The PDK used here is ASAP7 with modified .lib files: the timing, capacitance and power values were changed, while the .lef, .gds and wire RC files are unchanged. All results below are for the modified .lib, and differ from what the original PDK gives.

==> src/rtl/int_to_float_converter.sv <==
// rtl/int_to_float_converter.sv - pipelined 32-bit integer to IEEE-754 single converter
module int_to_float_converter #(
  parameter bit SIGNED = 1'b1
) (
  input  logic        clk_i,
  input  logic        rst_i,
  input  logic [31:0] operand_i,
  input  logic        valid_i,
  output logic        ready_o,
  output logic [31:0] result_o,
  output logic        inexact_o,
  output logic        valid_o,
  input  logic        ready_i
);

  logic        adv;
  logic        in_sign;
  logic [31:0] in_mag;

  logic        s1_valid;
  logic        s1_sign;
  logic [31:0] s1_mag;

  logic [4:0]  lz;
  logic        mag_zero;

  logic        s2_valid;
  logic        s2_sign;
  logic        s2_zero;
  logic [4:0]  s2_lz;
  logic [30:0] s2_norm;

  logic [7:0]  exp_base;
  logic [7:0]  exp_fin;
  logic        guard;
  logic        sticky;
  logic        round_up;
  logic [23:0] mant_sum;
  logic [31:0] result_d;
  logic        inexact_d;

  // The whole pipe moves together; it only freezes when a finished result is refused.
  assign adv     = ready_i | ~valid_o;
  assign ready_o = adv;

  assign in_sign = SIGNED & operand_i[31];
  assign in_mag  = in_sign ? (~operand_i + 32'd1) : operand_i;

  always_ff @(posedge clk_i) begin
    if (rst_i) begin
      s1_valid <= 1'b0;
      s1_sign  <= 1'b0;
      s1_mag   <= 32'd0;
    end else if (adv) begin
      s1_valid <= valid_i;
      s1_sign  <= in_sign;
      s1_mag   <= in_mag;
    end
  end

  // Leading-zero count: the highest set bit wins because it is visited last.
  always_comb begin
    lz       = 5'd0;
    mag_zero = (s1_mag == 32'd0);
    for (int i = 0; i < 32; i++) begin
      if (s1_mag[i]) lz = 5'(31 - i);
    end
  end

  // The normalized hidden bit is implicit, so only the 31 bits below it are kept.
  always_ff @(posedge clk_i) begin
    if (rst_i) begin
      s2_valid <= 1'b0;
      s2_sign  <= 1'b0;
      s2_zero  <= 1'b0;
      s2_lz    <= 5'd0;
      s2_norm  <= 31'd0;
    end else if (adv) begin
      s2_valid <= s1_valid;
      s2_sign  <= s1_sign;
      s2_zero  <= mag_zero;
      s2_lz    <= lz;
      s2_norm  <= s1_mag[30:0] << lz;
    end
  end

  always_comb begin
    exp_base  = 8'd158 - {3'b000, s2_lz};
    guard     = s2_norm[7];
    sticky    = |s2_norm[6:0];
    round_up  = guard & (sticky | s2_norm[8]);
    // A carry out of the mantissa leaves the low 23 bits at zero and bumps the exponent.
    mant_sum  = {1'b0, s2_norm[30:8]} + {23'd0, round_up};
    exp_fin   = exp_base + {7'd0, mant_sum[23]};
    result_d  = s2_zero ? 32'd0 : {s2_sign, exp_fin, mant_sum[22:0]};
    inexact_d = ~s2_zero & (guard | sticky);
  end

  always_ff @(posedge clk_i) begin
    if (rst_i) begin
      valid_o   <= 1'b0;
      result_o  <= 32'd0;
      inexact_o <= 1'b0;
    end else if (adv) begin
      valid_o <= s2_valid;
      if (s2_valid) begin
        result_o  <= result_d;
        inexact_o <= inexact_d;
      end
    end
  end

endmodule

==> config.mk <==
export PLATFORM = asap7
export DESIGN_NAME = int_to_float_converter
export DESIGN_NICKNAME = d
export VERILOG_FILES = /design/src/rtl/int_to_float_converter.sv
export SDC_FILE = /design/constraint.sdc
export NUM_CORES = 1
export LEC_CHECK = 0
export BC_NLDM_LIB_FILES = /design/modified/asap7sc7p5t_AO_RVT_FF_nldm_211120.lib /design/modified/asap7sc7p5t_INVBUF_RVT_FF_nldm_220122.lib /design/modified/asap7sc7p5t_OA_RVT_FF_nldm_211120.lib /design/modified/asap7sc7p5t_SIMPLE_RVT_FF_nldm_211120.lib /design/modified/asap7sc7p5t_SEQ_RVT_FF_nldm_220123.lib
export BUFFER_PORTS_ARGS = -buffer_cell BUFx4_ASAP7_75t_R
export CAP_MARGIN = 0
export CORE_ASPECT_RATIO = 0.7
export CORE_MARGIN = 0.5
export CORE_UTILIZATION = 61
export CORNER = BC
export CTS_CLUSTER_SIZE = 25
export DETAILED_ROUTE_END_ITERATION = 8
export GPL_TIMING_DRIVEN = 0
export PLACE_DENSITY = 0.94
export SLEW_MARGIN = 25
export SYNTH_ARGS = -nofsm -noshare
export SYNTH_HDL_FRONTEND = slang
export SYNTH_SLANG_ARGS = --single-unit
==> constraint.sdc <==
# times in ps, capacitances in fF
create_clock -name clk_i -period 360 [get_ports clk_i]
set_clock_uncertainty 5 [all_clocks]
set_input_delay 54 -clock clk_i [delete_from_list [all_inputs] [get_ports clk_i]]
set_output_delay 54 -clock clk_i [all_outputs]
set_load 10 [all_outputs]
==> asap7_excerpts/config.mk <==
# Excerpt of asap7/config.mk
# A value set with ?= is a default, which the design's own settings replace.
export DONT_USE_CELLS          = *x1p*_ASAP7* *xp*_ASAP7*
export DONT_USE_CELLS          += SDF* ICG*
export MIN_ROUTING_LAYER       ?= M2
export MIN_CLK_ROUTING_LAYER   ?= M4
export MAX_ROUTING_LAYER       ?= M7
==> asap7_excerpts/tech.lef <==
# Excerpt of asap7/lef/asap7_tech_1x_201209.lef
LAYER M1
  TYPE ROUTING ;
  DIRECTION VERTICAL ;
  PITCH 0.036 ;
  WIDTH 0.018 ;
END M1
LAYER M2
  TYPE ROUTING ;
  DIRECTION HORIZONTAL ;
  WIDTH 0.018 ;
  PITCH 0.045 0.036 ;
END M2
LAYER M3
  TYPE ROUTING ;
  DIRECTION VERTICAL ;
  PITCH 0.036 ;
  WIDTH 0.018 ;
END M3
LAYER M4
  TYPE ROUTING ;
  DIRECTION HORIZONTAL ;
  PITCH 0.048 ;
  WIDTH 0.024 ;
END M4
LAYER M5
  TYPE ROUTING ;
  DIRECTION VERTICAL ;
  PITCH 0.048 ;
  WIDTH 0.024 ;
END M5
LAYER M6
  TYPE ROUTING ;
  DIRECTION HORIZONTAL ;
  PITCH 0.064 ;
  WIDTH 0.032 ;
END M6
LAYER M7
  TYPE ROUTING ;
  DIRECTION VERTICAL ;
  PITCH 0.064 ;
  WIDTH 0.032 ;
  TYPE ROUTING ;
  DIRECTION VERTICAL ;
END M7
# Excerpt of asap7/lef/asap7sc7p5t_28_R_1x_220121a.lef
SITE asap7sc7p5t
  CLASS CORE ;
  SIZE 0.054 BY 0.270 ;
END asap7sc7p5t
==> asap7_excerpts/setRC.tcl <==
# Excerpt of asap7/setRC.tcl
# kohm/um and fF/um, for estimates until the routed wires are extracted.
set_layer_rc -layer M2 -resistance 4.62311E-02 -capacitance 1.84542E-01
set_layer_rc -layer M3 -resistance 3.63251E-02 -capacitance 1.53955E-01
set_layer_rc -layer M4 -resistance 2.03083E-02 -capacitance 1.89434E-01
set_layer_rc -layer M5 -resistance 1.93005E-02 -capacitance 1.71593E-01
set_layer_rc -layer M6 -resistance 1.18619E-02 -capacitance 1.76146E-01
set_layer_rc -layer M7 -resistance 1.25311E-02 -capacitance 1.47030E-01
set_wire_rc -signal -resistance 3.23151E-02 -capacitance 1.73323E-01
set_wire_rc -clock -resistance 5.13971E-02 -capacitance 1.44549E-01
==> asap7_excerpts/modified/cells.lib <==
/* modified .lib (not the original values) */
/* An excerpt, not the whole library; the values are the modified ones that the flow read. It holds,
   for a selection of cell families, the type with the most total area after synthesis (run 1). It
   also covers part of the worst setup path after synthesis (run 1). Some of that path's arcs have
   their delay table, with only the index points near the path's slews and loads. Of an arc's
   conditions, only those that set its delay on the path are kept. The other tables are samples, cut
   to their first index points. Units and nominal conditions, the same in each file, are given once.
   Other cells, attributes and tables are omitted. */
/* /design/modified/asap7sc7p5t_AO_RVT_FF_nldm_211120.lib (modified) */
library (asap7sc7p5t_AO_RVT_FF_nldm_211120) {
  delay_model : table_lookup;
  capacitive_load_unit (1,ff);
  leakage_power_unit : "1pW";
  time_unit : "1ps";
  voltage_unit : "1V";
  input_threshold_pct_fall : 50;
  input_threshold_pct_rise : 50;
  nom_voltage : 0.77;
  output_threshold_pct_fall : 50;
  output_threshold_pct_rise : 50;
  slew_lower_threshold_pct_fall : 10;
  slew_lower_threshold_pct_rise : 10;
  slew_upper_threshold_pct_fall : 90;
  slew_upper_threshold_pct_rise : 90;
  lu_table_template (delay_template_7x7_x1) {
    variable_1 : input_net_transition;
    variable_2 : total_output_net_capacitance;
  }
  cell (AO21x1_ASAP7_75t_R) {
    area : 0.08748;
    leakage_power () {
      value : 44.2882;
    }
    pin (Y) {
      direction : output;
      function : "(A1 * A2) + (B)";
      max_capacitance : 46.08;
      timing () {
        related_pin : "A1";
        timing_sense : positive_unate;
        timing_type : combinational;
        cell_rise (delay_template_7x7_x1) {
          index_1 ("5, 10");
          index_2 ("0.72, 1.44");
          values ( \
            "9.10607, 10.7859", \
            "9.75446, 11.4371" \
          );
        }
      }
    }
    pin (A1) {
      direction : input;
      capacitance : 0.713009;
    }
    pin (A2) {
      direction : input;
      capacitance : 0.729299;
    }
    pin (B) {
      direction : input;
      capacitance : 0.729632;
    }
  }
}
/* /design/modified/asap7sc7p5t_INVBUF_RVT_FF_nldm_220122.lib (modified) */
library (asap7sc7p5t_INVBUF_RVT_FF_nldm_211120) {
  lu_table_template (delay_template_7x7_x1) {
    variable_1 : input_net_transition;
    variable_2 : total_output_net_capacitance;
  }
  cell (BUFx2_ASAP7_75t_R) {
    area : 0.0729;
    leakage_power () {
      value : 49.5778;
    }
    pin (Y) {
      direction : output;
      function : "A";
      max_capacitance : 92.16;
      timing () {
        related_pin : "A";
        timing_sense : positive_unate;
        timing_type : combinational;
        cell_rise (delay_template_7x7_x1) {
          index_1 ("5, 10, 20");
          index_2 ("1.44, 2.88, 5.76");
          values ( \
            "12.063, 14.2371, 18.0921", \
            "13.5125, 15.681, 19.5384", \
            "16.0812, 18.2362, 22.0838" \
          );
        }
      }
    }
    pin (A) {
      direction : input;
      capacitance : 0.559731;
    }
  }
  cell (INVx1_ASAP7_75t_R) {
    area : 0.04374;
    leakage_power () {
      value : 25.4406;
    }
    pin (Y) {
      direction : output;
      function : "!A";
      max_capacitance : 46.08;
      timing () {
        related_pin : "A";
        timing_sense : negative_unate;
        timing_type : combinational;
        cell_rise (delay_template_7x7_x1) {
          index_1 ("5, 10, 20");
          index_2 ("0.72, 1.44");
          values ( \
            "4.89066, 6.75026", \
            "6.28242, 8.33379", \
            "8.25202, 10.9769" \
          );
        }
      }
    }
    pin (A) {
      direction : input;
      capacitance : 0.64953;
    }
  }
}
/* /design/modified/asap7sc7p5t_OA_RVT_FF_nldm_211120.lib (modified) */
library (asap7sc7p5t_OA_RVT_FF_nldm_211120) {
  lu_table_template (delay_template_7x7_x1) {
    variable_1 : input_net_transition;
    variable_2 : total_output_net_capacitance;
  }
  power_lut_template (power_template_7x7_x1) {
    variable_1 : input_transition_time;
    variable_2 : total_output_net_capacitance;
  }
  cell (OA211x2_ASAP7_75t_R) {
    area : 0.11664;
    leakage_power () {
      value : 39.5532;
    }
    pin (Y) {
      direction : output;
      function : "(A1 * B * C) + (A2 * B * C)";
      max_capacitance : 92.16;
      internal_power () {
        related_pin : "C";
        when : "(!A1 * A2 * B)";
        rise_power (power_template_7x7_x1) {
          index_1 ("5, 10, 20");
          index_2 ("1.44, 2.88");
          values ( \
            "0.285408, 0.292869", \
            "0.282761, 0.28997", \
            "0.279476, 0.285566" \
          );
        }
      }
    }
    pin (A1) {
      direction : input;
      capacitance : 0.606106;
    }
    pin (A2) {
      direction : input;
      capacitance : 0.638869;
    }
    pin (B) {
      direction : input;
      capacitance : 0.489459;
    }
    pin (C) {
      direction : input;
      capacitance : 0.500932;
    }
  }
  cell (OA21x2_ASAP7_75t_R) {
    area : 0.10206;
    pin (Y) {
      direction : output;
      function : "(A1 * B) + (A2 * B)";
      max_capacitance : 92.16;
      timing () {
        related_pin : "B";
        timing_sense : positive_unate;
        timing_type : combinational;
        when : "(A1 * !A2)";
        cell_fall (delay_template_7x7_x1) {
          index_1 ("5, 10, 20");
          index_2 ("1.44, 2.88");
          values ( \
            "7.10653, 8.3395", \
            "8.04908, 9.28268", \
            "9.81825, 11.0633" \
          );
        }
      }
    }
    pin (A1) {
      direction : input;
      capacitance : 0.69256;
    }
    pin (A2) {
      direction : input;
      capacitance : 0.726309;
    }
    pin (B) {
      direction : input;
      capacitance : 0.71268;
    }
  }
}
/* /design/modified/asap7sc7p5t_SIMPLE_RVT_FF_nldm_211120.lib (modified) */
library (asap7sc7p5t_SIMPLE_RVT_FF_nldm_250407) {
  lu_table_template (delay_template_7x7) {
    variable_1 : input_net_transition;
    variable_2 : total_output_net_capacitance;
  }
  power_lut_template (power_template_7x7) {
    variable_1 : input_transition_time;
    variable_2 : total_output_net_capacitance;
  }
  cell (AND2x2_ASAP7_75t_R) {
    area : 0.08748;
    cell_leakage_power : 41.1253;
    leakage_power () {
      value : 41.1253;
    }
    pin (Y) {
      direction : output;
      function : "(A * B)";
      max_capacitance : 92.16;
      timing () {
        related_pin : "A";
        timing_sense : positive_unate;
        timing_type : combinational;
        cell_rise (delay_template_7x7) {
          index_1 ("5, 10");
          index_2 ("1.44, 2.88, 5.76");
          values ( \
            "13.6336, 15.9681, 19.9951", \
            "14.5436, 16.8759, 20.8976" \
          );
        }
      }
    }
    pin (A) {
      direction : input;
      capacitance : 0.548561;
    }
    pin (B) {
      direction : input;
      capacitance : 0.559701;
    }
  }
  cell (NAND2x1_ASAP7_75t_R) {
    area : 0.08748;
    cell_leakage_power : 54.7671;
    leakage_power () {
      value : 54.7671;
    }
    pin (Y) {
      direction : output;
      function : "(!A) + (!B)";
      max_capacitance : 46.08;
      timing () {
        related_pin : "A";
        timing_sense : negative_unate;
        timing_type : combinational;
        cell_rise (delay_template_7x7) {
          index_1 ("5, 10, 20");
          index_2 ("0.72, 1.44");
          values ( \
            "7.83249, 9.85477", \
            "9.48792, 11.5223", \
            "12.4172, 14.8378" \
          );
        }
      }
      internal_power () {
        related_pin : "B";
        rise_power (power_template_7x7) {
          index_1 ("5, 10");
          index_2 ("0.72, 1.44, 2.88");
          values ( \
            "0.300431, 0.328468, 0.354121", \
            "0.274011, 0.298336, 0.326629" \
          );
        }
      }
    }
    pin (A) {
      direction : input;
      capacitance : 1.15451;
    }
    pin (B) {
      direction : input;
      capacitance : 1.15619;
    }
  }
  cell (NOR2x1_ASAP7_75t_R) {
    area : 0.08748;
    cell_leakage_power : 24.7714;
    leakage_power () {
      value : 24.7714;
    }
    pin (Y) {
      direction : output;
      function : "(!A * !B)";
      max_capacitance : 46.08;
    }
    pin (A) {
      direction : input;
      capacitance : 1.13302;
    }
    pin (B) {
      direction : input;
      capacitance : 1.14836;
    }
  }
  cell (NOR2x2_ASAP7_75t_R) {
    area : 0.1458;
    pin (Y) {
      direction : output;
      function : "(!A * !B)";
      max_capacitance : 92.16;
      timing () {
        related_pin : "B";
        timing_sense : negative_unate;
        timing_type : combinational;
        cell_rise (delay_template_7x7) {
          index_1 ("5, 10");
          index_2 ("1.44, 2.88");
          values ( \
            "6.45557, 8.55368", \
            "7.92917, 10.1543" \
          );
        }
      }
    }
    pin (A) {
      direction : input;
      capacitance : 2.19264;
    }
    pin (B) {
      direction : input;
      capacitance : 2.31564;
    }
  }
  cell (OR3x1_ASAP7_75t_R) {
    area : 0.08748;
    cell_leakage_power : 34.2191;
    leakage_power () {
      value : 34.2191;
    }
    pin (Y) {
      direction : output;
      function : "(A) + (B) + (C)";
      max_capacitance : 46.08;
    }
    pin (A) {
      direction : input;
      capacitance : 0.562178;
    }
    pin (B) {
      direction : input;
      capacitance : 0.527341;
    }
    pin (C) {
      direction : input;
      capacitance : 0.55579;
    }
  }
  cell (OR4x1_ASAP7_75t_R) {
    area : 0.10206;
    pin (Y) {
      direction : output;
      function : "(A) + (B) + (C) + (D)";
      max_capacitance : 46.08;
      timing () {
        related_pin : "C";
        timing_sense : positive_unate;
        timing_type : combinational;
        cell_fall (delay_template_7x7) {
          index_1 ("5, 10, 20, 40");
          index_2 ("2.88, 5.76, 11.52");
          values ( \
            "21.5145, 26.742, 36.0582", \
            "22.0989, 27.3276, 36.6477", \
            "23.263, 28.4935, 37.8132", \
            "25.337, 30.6231, 39.9646" \
          );
        }
      }
    }
    pin (A) {
      direction : input;
      capacitance : 0.56496;
    }
    pin (B) {
      direction : input;
      capacitance : 0.527735;
    }
    pin (C) {
      direction : input;
      capacitance : 0.526607;
    }
    pin (D) {
      direction : input;
      capacitance : 0.542181;
    }
  }
  cell (OR5x1_ASAP7_75t_R) {
    area : 0.11664;
    pin (Y) {
      direction : output;
      function : "(A) + (B) + (C) + (D) + (E)";
      max_capacitance : 46.08;
      timing () {
        related_pin : "E";
        timing_sense : positive_unate;
        timing_type : combinational;
        cell_fall (delay_template_7x7) {
          index_1 ("5, 10, 20");
          index_2 ("0.72, 1.44, 2.88, 5.76");
          values ( \
            "20.7955, 22.891, 26.2911, 31.9017", \
            "21.347, 23.4373, 26.8446, 32.4509", \
            "22.3069, 24.3989, 27.8014, 33.3994" \
          );
        }
      }
    }
    pin (A) {
      direction : input;
      capacitance : 0.487912;
    }
    pin (B) {
      direction : input;
      capacitance : 0.449331;
    }
    pin (C) {
      direction : input;
      capacitance : 0.447608;
    }
    pin (D) {
      direction : input;
      capacitance : 0.447957;
    }
    pin (E) {
      direction : input;
      capacitance : 0.483018;
    }
  }
  cell (XNOR2x2_ASAP7_75t_R) {
    area : 0.16038;
    cell_leakage_power : 117.317;
    leakage_power () {
      value : 117.317;
    }
    pin (Y) {
      direction : output;
      function : "(A * B) + (!A * !B)";
      max_capacitance : 92.16;
      timing () {
        related_pin : "A";
        timing_sense : non_unate;
        timing_type : combinational;
        cell_rise (delay_template_7x7) {
          index_1 ("5, 10, 20");
          index_2 ("1.44, 2.88");
          values ( \
            "12.8559, 14.2617", \
            "13.5722, 14.9814", \
            "14.826, 16.2333" \
          );
        }
      }
    }
    pin (A) {
      direction : input;
      capacitance : 1.0606;
    }
    pin (B) {
      direction : input;
      capacitance : 0.994053;
    }
  }
}
/* /design/modified/asap7sc7p5t_SEQ_RVT_FF_nldm_220123.lib (modified) */
library (asap7sc7p5t_SEQ_RVT_FF_nldm_220123) {
  lu_table_template (delay_template_7x7) {
    variable_1 : input_net_transition;
    variable_2 : total_output_net_capacitance;
  }
  power_lut_template (passive_power_template_7x1) {
    variable_1 : input_transition_time;
  }
  cell (DFFHQNx1_ASAP7_75t_R) {
    area : 0.2916;
    leakage_power () {
      value : 110.01;
    }
    pin (QN) {
      direction : output;
      function : "IQN";
      max_capacitance : 46.08;
      timing () {
        related_pin : "CLK";
        timing_sense : non_unate;
        timing_type : rising_edge;
        cell_rise (delay_template_7x7) {
          index_1 ("5, 10, 20");
          index_2 ("0.72, 1.44");
          values ( \
            "20.2529, 22.2517", \
            "21.1967, 23.1716", \
            "22.735, 24.735" \
          );
        }
      }
    }
    pin (CLK) {
      direction : input;
      capacitance : 0.589871;
      internal_power () {
        when : "(!D * !QN)";
        fall_power (passive_power_template_7x1) {
          index_1 ("5, 10");
          values ( \
            "0.905123, 0.897817" \
          );
        }
      }
    }
    pin (D) {
      direction : input;
      capacitance : 0.702125;
    }
    ff (IQN,IQNN) {
      clocked_on : "CLK";
      next_state : "!D";
    }
  }
}
# results with the modified .lib
# The excerpt's cells in the synthesized netlist (run 1)
[synth_cells_by_type]
columns = ["cell", "count", "total_area_um2"]
rows = [
  ["DFFHQNx1", 106, 30.910],
  ["OA211x2", 73, 8.515],
  ["NAND2x1", 79, 6.911],
  ["OA21x2", 62, 6.328],
  ["BUFx2", 79, 5.759],
  ["AND2x2", 59, 5.161],
  ["AO21x1", 57, 4.986],
  ["OR3x1", 50, 4.374],
  ["XNOR2x2", 25, 4.010],
  ["INVx1", 69, 3.018],
  ["NOR2x1", 25, 2.187],
  ["OR4x1", 16, 1.633],
  ["OR5x1", 7, 0.816],
  ["NOR2x2", 1, 0.146],
  ["types not in the excerpt (24)", 213, 25.763],
  ["all cells", 921, 110.516],
]

# Slew, load and delay along the worst setup path after synthesis (run 1)
# OpenSTA, ideal clock, no wires.
[synth_launch]
kind = "input to register"
input_arrival_ps = 54.0
[synth_path_arcs]
columns = ["cell", "arc", "edges", "in_slew_ps", "fanout", "load_fF", "cell_delay_ps"]
rows = [
  ["OR5x1", "E -> Y", "fall -> fall", 0.0, 4, 2.92, 25.8],
  ["OR5x1", "E -> Y", "fall -> fall", 15.1, 5, 3.69, 28.9],
  ["OR4x1", "D -> Y", "fall -> fall", 17.5, 3, 2.19, 21.6],
  ["OR4x1", "D -> Y", "fall -> fall", 11.5, 4, 2.98, 22.7],
  ["OR4x1", "D -> Y", "fall -> fall", 14.0, 5, 2.86, 22.7],
  ["OR4x1", "C -> Y", "fall -> fall", 13.6, 4, 2.98, 22.7],
  ["OR4x1", "D -> Y", "fall -> fall", 14.0, 4, 2.32, 21.5],
  ["OR5x1", "E -> Y", "fall -> fall", 11.9, 3, 2.41, 25.9],
  ["OR4x1", "D -> Y", "fall -> fall", 13.4, 1, 0.70, 17.6],
  ["OA21x2", "B -> Y", "fall -> fall", 6.5, 1, 2.31, 8.1],
  ["NOR2x2", "B -> Y", "fall -> rise", 5.9, 1, 0.70, 5.6],
]
[synth_capture]
arrival_ps = 277.3
required_ps = 345.8
path_slack_ps = 68.5

# results with the modified .lib
==> summary by stage, run 1 <==
Power
The internal power component is between 1000 and 1500 µW. Summed over all cells, the static leakage comes to 0.0458 µW. In this run switching power makes up 34.1% of total power. For this design the total switching power over the nets is 669 µW. The clock network is responsible for 16.1% of the overall power.

Across the VDD grid, the largest voltage drop is a little over 7 mV. In this run, flip-flops and latches consume 36.3% of the power. Combinational logic is responsible for 47.6% of the overall power. The power density over cell area is between 15,000 and 20,000 nW/µm².

Synth
For this run, asynchronously set or reset flops after synthesis account for 0%. The count of state elements after synthesis is about 110. The adder-cell share of the synthesized area is 0%.

The number of nets handed over by synthesis was ~960. Synthesis produced 921 cells. In this run the mean area of a mapped cell was 0.120 µm². The combined area of all synthesized cells is 111 µm². The synthesis warning total is 1. The number of library cell types mapped by synthesis is 38.

The area share of the largest cell type after synthesis is 28.0%. By area the synthesized netlist is led by DFFHQNx1_ASAP7_75t_R 28%, OA211x2_ASAP7_75t_R 7.7%, NAND2x1_ASAP7_75t_R 6.3%. The simple-gate portion of the synthesized area is a little over a quarter. The most common flop cell mapped by yosys is DFFHQNx1_ASAP7_75t_R. The synthesized netlist devotes 4.93% of its cell area to XOR and XNOR gates.

For this run, the register share of the synthesized area comes to approximately 28%. Summed over all instances, the cell type with the most area after synthesis is DFFHQNx1_ASAP7_75t_R. After synthesis, the largest family of logic cells by area is compound AO/OA/AOI/OAI gates. The compound-cell area share of the yosys netlist is 32.3%.

Clock tree
The quantity of hold-fixing buffers added after cts is 0. The clock tree from TritonCTS is built. The number of buffers inserted by post-CTS setup repair is 0. The sink count of the clock tree is 106. The number of buffers on the longest clock path is 2. In this run the number of H-tree levels came out at 3. The root buffer cell is BUFx4_ASAP7_75t_R.

The insertion delay of the later-clocked pin in the worst-skew pair is 53 ps. The number of instances resized during post-cts repair is 0. The number of buffers inserted during clock tree synthesis is 9. The clock slew at the register clock pins of the worst setup and hold paths is about 28 ps.

Critical path
The endpoint of the lowest-slack register-to-register path is s2_norm[30]. Data on the critical path is required at its endpoint by 301 ps. The critical setup path kind is reg2out. The capturing element type of the critical path is an output pin. In this run the worst path has a maximum fanout of 10. Data on the critical path arrives at its endpoint at 223 ps. For the worst flop-to-flop path, the logic depth is 14. STA classifies the critical path startpoint as a flip-flop.

In this run the register-to-register setup slack is 82 ps. The critical path ends at ready_o. In this run the worst setup path begins at valid_o. In this run the critical register-to-register path is launched from s1_mag[31].

Job
The number of maximum-capacitance constraint violations is 0.

Timing
Setup slack closes at between 70 and 80 ps. Setup repair after global routing left no endpoint under its margin. Setup violations remaining at the end of the flow were counted as 0.

The slew at the pin closest to its max-slew limit is 106 ps. After routing, the total negative slack on setup checks comes to 0 ps. The number of max-slew violations in the final report came to 0.

The final critical path takes up between 70% and 80% of the cycle. For the finished layout, the period the worst path requires is 282 ps. The timing-limited maximum frequency is 3550 MHz. The max-slew headroom at the worst pin is 66.9%. The hold violation total from the final report is 0.

Detailed routing
The per-cell via count in the routed design is 8.64. For this run, design rule violations remaining after detail routing come to 0. The first TritonRoute pass finished after 4 iterations. The detailed router put a total of 900 µm of wire on M2. The total routed wirelength is approximately 2600 µm. The total length of routed M4 wires is 500 µm. The via count of the routed design is ~9,400. The detail route stage leaves a number of antenna-violating nets equal to 0. The mean routed wirelength per cell is 2.41 µm. In this run, the number of DRC markers left after iteration 0 of detailed routing was 168. Summed over all nets, wire length on M3 after detailed routing comes to 1150 µm.

Floorplan
The full die area is 210 µm². The effective utilization at floorplan is 62.2%. The number of ports placed on the die boundary is 71. The die width is 17.1 µm. The floorplan step set the die height to between 10 and 15 µm. The initialized floorplan defines 41 standard-cell rows.

The placeable core area is ~180 µm².

Placed design
The cell count after placement is 1,072. The port buffer count is 69. The global placement routability congestion is 0.661. The post-place setup slack is 40.0 ps. After legalization and detailed placement, the total HPWL measured 2010 µm.

Cells and area
Cells with a size suffix above 1 make up between 40 and 50% of the layout. The layout-stage area growth over the synthesis result is 10.9%. The net count of the finished layout is 1,037. The antenna diode count is 0. The count of placed standard cells in the final layout, fillers left out is 1,088. Once layout is complete, the utilization of the core stands at just under 70%.

Global routing
The first global-routing pass estimated 4070 µm of wire. Entering global routing, the biggest net connects 21 pins. The total overflow reported by the global router is 0.

The via count of the first global-routing pass is 8,341. In the global route stage, overall resource usage came out at 15.2%.

Worst hold path
The class of the worst hold path is reg2reg.

Status
The flow ran to the end, and the final reports show no timing, DRC or antenna violations.
area by class of cell:
type,count,area [µm²]
buffer,80,5.85
clock buffer,9,0.919
clock inverter,7,1.72
fill,884,55.0
inverter,69,3.02
multi-input combinational,666,70.7
sequential,106,30.9
tap,82,2.39
timing repair buffer,69,7.04
logic make-up after synthesis:
kind of cell,after synthesis
AND/OR/NAND/NOR,325
AO/OA/AOI/OAI,307
buffers and inverters,149
flip-flops,106
XOR/XNOR,34
routing by layer:
layer,GRT usage [%],vias up,share of wire (%)
M7,0,-,0
M1,-,3429,-
M2,38.6,4898,34
M6,1.29,0,0.80
M4,5.68,83,19
M5,1.95,12,1.7
M3,27.8,981,44
stage by stage:
stage	area, µm²	total power, µW	hold slack, ps
floorplan	111	1530	16.8
global placement	120	1640	17.7
detailed placement	120	1650	17.9
CTS	123	1940	18.2
global route	123	1990	17.7
finish	123	1960	18.4
Yosys cell counts (2+ instances only):
cell                  count
AO32x1_ASAP7_75t_R        9
AOI21x1_ASAP7_75t_R      25
AOI211x1_ASAP7_75t_R      6
AND3x1_ASAP7_75t_R       31
AND5x1_ASAP7_75t_R        3
NAND3x1_ASAP7_75t_R       3
OAI22x1_ASAP7_75t_R      23
OR4x1_ASAP7_75t_R        16
OA21x2_ASAP7_75t_R       62
OA31x2_ASAP7_75t_R        3
OR2x2_ASAP7_75t_R        35
NOR2x1_ASAP7_75t_R       25
AO221x1_ASAP7_75t_R       6
BUFx2_ASAP7_75t_R        79
INVx1_ASAP7_75t_R        69
OA211x2_ASAP7_75t_R      73
AND2x2_ASAP7_75t_R       59
OAI21x1_ASAP7_75t_R      20
NOR3x1_ASAP7_75t_R        2
DFFHQNx1_ASAP7_75t_R    106
XOR2x2_ASAP7_75t_R        9
NAND2x1_ASAP7_75t_R      79
OA22x2_ASAP7_75t_R        4
OR3x1_ASAP7_75t_R        50
XNOR2x2_ASAP7_75t_R      25
OR5x1_ASAP7_75t_R         7
AND4x1_ASAP7_75t_R       14
AO22x1_ASAP7_75t_R       10
AO21x1_ASAP7_75t_R       57
AOI221x1_ASAP7_75t_R      2
OA33x2_ASAP7_75t_R        2
worst max-delay path: stages, from the launching register on:
cell                  delay (ps)
DFFHQNx1_ASAP7_75t_R          35
NOR2x1_ASAP7_75t_R            20
INVx1_ASAP7_75t_R             19
BUFx3_ASAP7_75t_R             26
BUFx2_ASAP7_75t_R             34
BUFx4_ASAP7_75t_R             33
power groups by stage:
stage                     logic [µW]  clock network, µW  registers [µW]
final                            933                315             712
after global routing             952                325             715
after CTS                        919                313             710
after detailed placement         915                  0             732
after global placement           910                  0             730
after floorplan                  811                  0             722
sequential cells by signal, indices dropped and copies added, names as in the netlist:
register,flops
result_o,31
s2_zero,1
s1_sign,1
s2_lz,5
inexact_o,1
s2_norm,31
s1_mag,32
s1_valid,1
valid_o,1
s2_sign,1
s2_valid,1
cell usage in the layout (no fill, tap or decap), drive strengths merged, types with 3 or more instances in the layout:
cell type    n
NAND2       79
OR2         35
NAND3        3
OAI21       20
DFFHQN     106
AOI211       6
XOR2         9
AND5         3
AND3        31
AO22        10
INV         72
OR5          7
OAI22       23
OA22         4
OR3         50
BUF        158
OA21        62
OR4         16
AND4        14
CKINVDC      4
XNOR2       25
AO21        57
AOI21       25
OA31         3
AO32         9
AO221        6
OA211       73
AND2        59
NOR2        26
worst min path at each step:
stage,slack (ps),cells past startpoint,endpoint,startpoint
2_1_floorplan,17,1,s2_norm[15],s2_norm[15]
3_3_place_gp,18,1,s2_norm[15],s2_norm[15]
3_5_place_dp,18,1,s2_norm[15],s2_norm[15]
4_1_cts,18,1,s2_norm[15],s2_norm[15]
5_1_grt,18,3,s1_mag[25],operand_i[25]
6_report,18,1,s2_norm[15],s2_norm[15]
Power figures use the tool's default switching activity.
==> run 2: changes to the inputs <==
--- a/config.mk
+++ b/config.mk
@@ -10,12 +10,12 @@
 export CAP_MARGIN = 0
 export CORE_ASPECT_RATIO = 0.7
 export CORE_MARGIN = 0.5
-export CORE_UTILIZATION = 61
+export CORE_UTILIZATION = 55
 export CORNER = BC
 export CTS_CLUSTER_SIZE = 25
 export DETAILED_ROUTE_END_ITERATION = 8
 export GPL_TIMING_DRIVEN = 0
-export PLACE_DENSITY = 0.94
+export PLACE_DENSITY = 0.9
 export SLEW_MARGIN = 25
 export SYNTH_ARGS = -nofsm -noshare
 export SYNTH_HDL_FRONTEND = slang
==> constraint.sdc (replaced) <==
# times in ps, capacitances in fF
create_clock -name clk_i -period 235 [get_ports clk_i]
set_clock_uncertainty 5 [all_clocks]
set_input_delay 35.25 -clock clk_i [delete_from_list [all_inputs] [get_ports clk_i]]
set_output_delay 35.25 -clock clk_i [all_outputs]
set_load 10 [all_outputs]
# results with the modified .lib
==> run 2 against run 1 <==
  * Non-clock buffer count rose by 17
  * Critical path depth rose by 7
  * Design area rose by 3.0%
  * Wire length rose by 2.0%
  * Sequential power rose by 54%
  * Critical endpoint is now s2_norm[28]
  * Largest cell class unchanged
  * Highest routed layer unchanged
==> summary by stage, run 2 (same netlist as run 1, synthesis figures left out) <==
Status
The flow ran to the end, and the final reports show no timing, DRC or antenna violations.

Floorplan
The die span in y is ~13 µm. The die width is about 18 µm. The site row count is 43. The region available for standard cell placement spans just under 200 µm². In this run the count of I/O pins placed on the die edge is 71.

The effective utilization at floorplan is 56.3%. The full die area is 231 µm².

Detailed routing
After detailed routing, the average wire length per cell comes to 2.41 µm. The DRC violation count after routing is 0. The number of iterations in the first detailed-routing pass is 4. The per-cell via count in the routed design is 8.32. The iteration-0 DRC count of the detailed router is approximately 250. In this run the remaining antenna-violating nets after routing total 0. The final layout contains routed wiring with a total length of about 2700 µm.

The via count of the routed design is 9,222.

Cells and area
The flip-flop count of the largest register after layout is 32. Cells with a size suffix above 1 make up 46.2% of the layout. The area growth from synthesis to layout is 14.2%. The number of filler instances in the final layout is 962.

The multi-input combinational cells in the finished layout cover a total of 71.4 µm². The sequential standard cell area is roughly 31 µm². In the layout the commonest cells are 104 x DFFHQNx1_ASAP7_75t_R, 77 x BUFx4_ASAP7_75t_R, 74 x NAND2x1_ASAP7_75t_R, 73 x OA211x2_ASAP7_75t_R, 69 x BUFx2_ASAP7_75t_R. The most common cell after layout, fill and taps aside is DFFHQNx1_ASAP7_75t_R. The register ranked first by flip-flop count is s1_mag. The antenna diode count is 0. The final design utilization is between 60% and 70%. The finished layout holds 1,109 standard cells, fillers aside.

The number of nets in the layout is approximately 1,100. The largest registers in the layout are s1_mag (32), result_o (31), s2_norm (31).

Clock tree
The number of buffers on the longest clock path is 2. The number of buffers inserted during clock tree synthesis is 9. TritonCTS built the clock tree. The depth of the CTS H-tree is 3. The root buffer cell is BUFx4_ASAP7_75t_R. Clock latency on the worst-skew pair, taken at its later pin, is ~52 ps. The clock slew at the register clock pins of the worst setup and hold paths is 27 ps.

The clock net in this run drives a total of around 110 sinks.

Placed design
Buffers placed on the I/O ports in this run total 69. At the end of routability-driven placement, the weighted congestion stood at 0.659. The post-place setup slack is -51.2 ps. The estimated wirelength of the detail-placed design is between 2000 and 2500 µm. The cell count after placement is between 1,000 and 1,500.

Critical path
In this run the worst path has a maximum fanout of 10. The capturing element type of the critical path is a flip-flop. Setup slack on the worst reg-to-reg path comes out at ~1.3 ps. The worst register-to-register path begins at s1_mag[15]. STA puts the critical path data required time at 280 ps. In this run the worst setup path begins at s1_mag[15]. For the worst setup path, the data arrival time is 279 ps.

In this run the critical register-to-register path is captured at s2_norm[28]. The number of cells on the worst reg-to-reg path is 12. The end of the critical path is s2_norm[28]. The worst setup path is launched from a flip-flop. The critical setup path kind is reg2reg.

Power
In this run the static leakage power is 0.0483 µW. The share of total power dissipated in combinational logic is 47.5%. The maximum VDD drop is roughly 9.4 mV. In this run the power density over the cells is ~24,000 nW/µm².

The fraction of power consumed by the clock network is about 17%. In this run, flip-flops and latches consume a little over a third of the power. The switching part of the total power is 34.2%.

The internal power component is 2020 µW. In this run the power spent charging and discharging nets is 1050 µW.

Global routing
Entering global routing, the biggest net connects 23 pins. For this run the aggregate overflow at the end of global routing stands at 0. The first global-routing pass estimated ~4100 µm of wire. The via count of the first global-routing pass was just over 8,000. The overall fraction of global-route tracks in use is 14.1%.

Timing
The hold violation total from the final report is 0. Final hold analysis gives a worst-case slack of 2.46 ps. Setup violations remaining at the end of the flow were counted as 0. The number of max-slew violations in the final report is 0.

Dividing the final minimum period by the clock period gives a little under 100%. Setup repair after global routing could not meet its margin everywhere. The timing-limited maximum frequency is 4280 MHz.

The post-layout worst setup margin is 1.31 ps. The slew at the pin closest to its max-slew limit is 58.4 ps. Measured against its own limit, the worst slew margin works out to 81.7%. The worst path in the final design needs a cycle of 234 ps, including I/O delays and setup.

Worst hold path
The class of the worst hold path is in2reg.

Job
The tool flagged a number of max-cap violations equal to 0.
run 2: cell count changes in the layout (fill, tap and decap cells not counted), moves of 4 or more:
cell / change
BUFx2_ASAP7_75t_R: -10
BUFx3_ASAP7_75t_R: +17
BUFx4f_ASAP7_75t_R: +6
BUFx6f_ASAP7_75t_R: +4
NAND2x1_ASAP7_75t_R: -5
NAND2x2_ASAP7_75t_R: +5
run 2: metal layers:
layer  vias up  routed length, µm  global-route usage, %
M3         782               1170                   25.5
M1        3463                  -                      -
M7           -                  0                      0
M4          85                458                   6.07
M5           7                 48                   2.21
M2        4885                986                   35.4
M6           0                  8                      0
run 2: final cells by class:
class	instances	share of cell area (%)
Sequential cell	106	24.5
Buffer	73	4.77
Tap cell	86	1.99
Multi-Input combinational cell	666	56.5
Inverter	69	2.40
Clock buffer	9	0.728
Clock inverter	7	1.91
Timing Repair Buffer	93	7.18
run 2: worst max-delay path, stage by stage (launching register included):
cell                  delay [ps]
DFFHQNx1_ASAP7_75t_R          24
BUFx2_ASAP7_75t_R             20
AND4x1_ASAP7_75t_R            30
INVx1_ASAP7_75t_R              8
OA21x2_ASAP7_75t_R            10
OAI21x1_ASAP7_75t_R           11
AND2x2_ASAP7_75t_R            17
BUFx2_ASAP7_75t_R             21
OR3x1_ASAP7_75t_R             12
AND3x1_ASAP7_75t_R            29
NOR2x1_ASAP7_75t_R            16
AO221x1_ASAP7_75t_R           18
OA21x2_ASAP7_75t_R             9
run 2: through the flow:
stage	TNS [ps]	power, µW	area, µm²
finish	0	3080	126
global route	-1.27	3130	126
CTS	0	3030	125
detailed placement	-512	2540	120
global placement	-459	2530	120
floorplan	-55.3	2360	111
run 2: repair_timing:
item	4_1_cts	5_1_grt
endpoints found under the setup margin	31	24
hold buffers	4	5
gates resized for setup	14	13
setup buffers	6	8
gates cloned	0	1
pin swaps	2	9
hold endpoints to repair	4	5
run 2: power by group through the flow:
stage          clock (µW)  combinational [µW]  sequential [µW]
2_1_floorplan           0                1250             1110
3_3_place_gp            0                1410             1120
3_5_place_dp            0                1420             1120
4_1_cts               516                1420             1090
5_1_grt               537                1490             1100
6_report              517                1460             1100
run 2: worst min path at each step:
stage	startpoint	endpoint	slack, ps	cells past startpoint
floorplan	s2_norm[15]	s2_norm[15]	17	1
global placement	s2_norm[15]	s2_norm[15]	18	1
detailed placement	s2_norm[15]	s2_norm[15]	18	1
CTS	operand_i[24]	s1_mag[24]	0.2	3
global route	operand_i[18]	s1_mag[18]	0.5	3
finish	operand_i[18]	s1_mag[18]	2	3
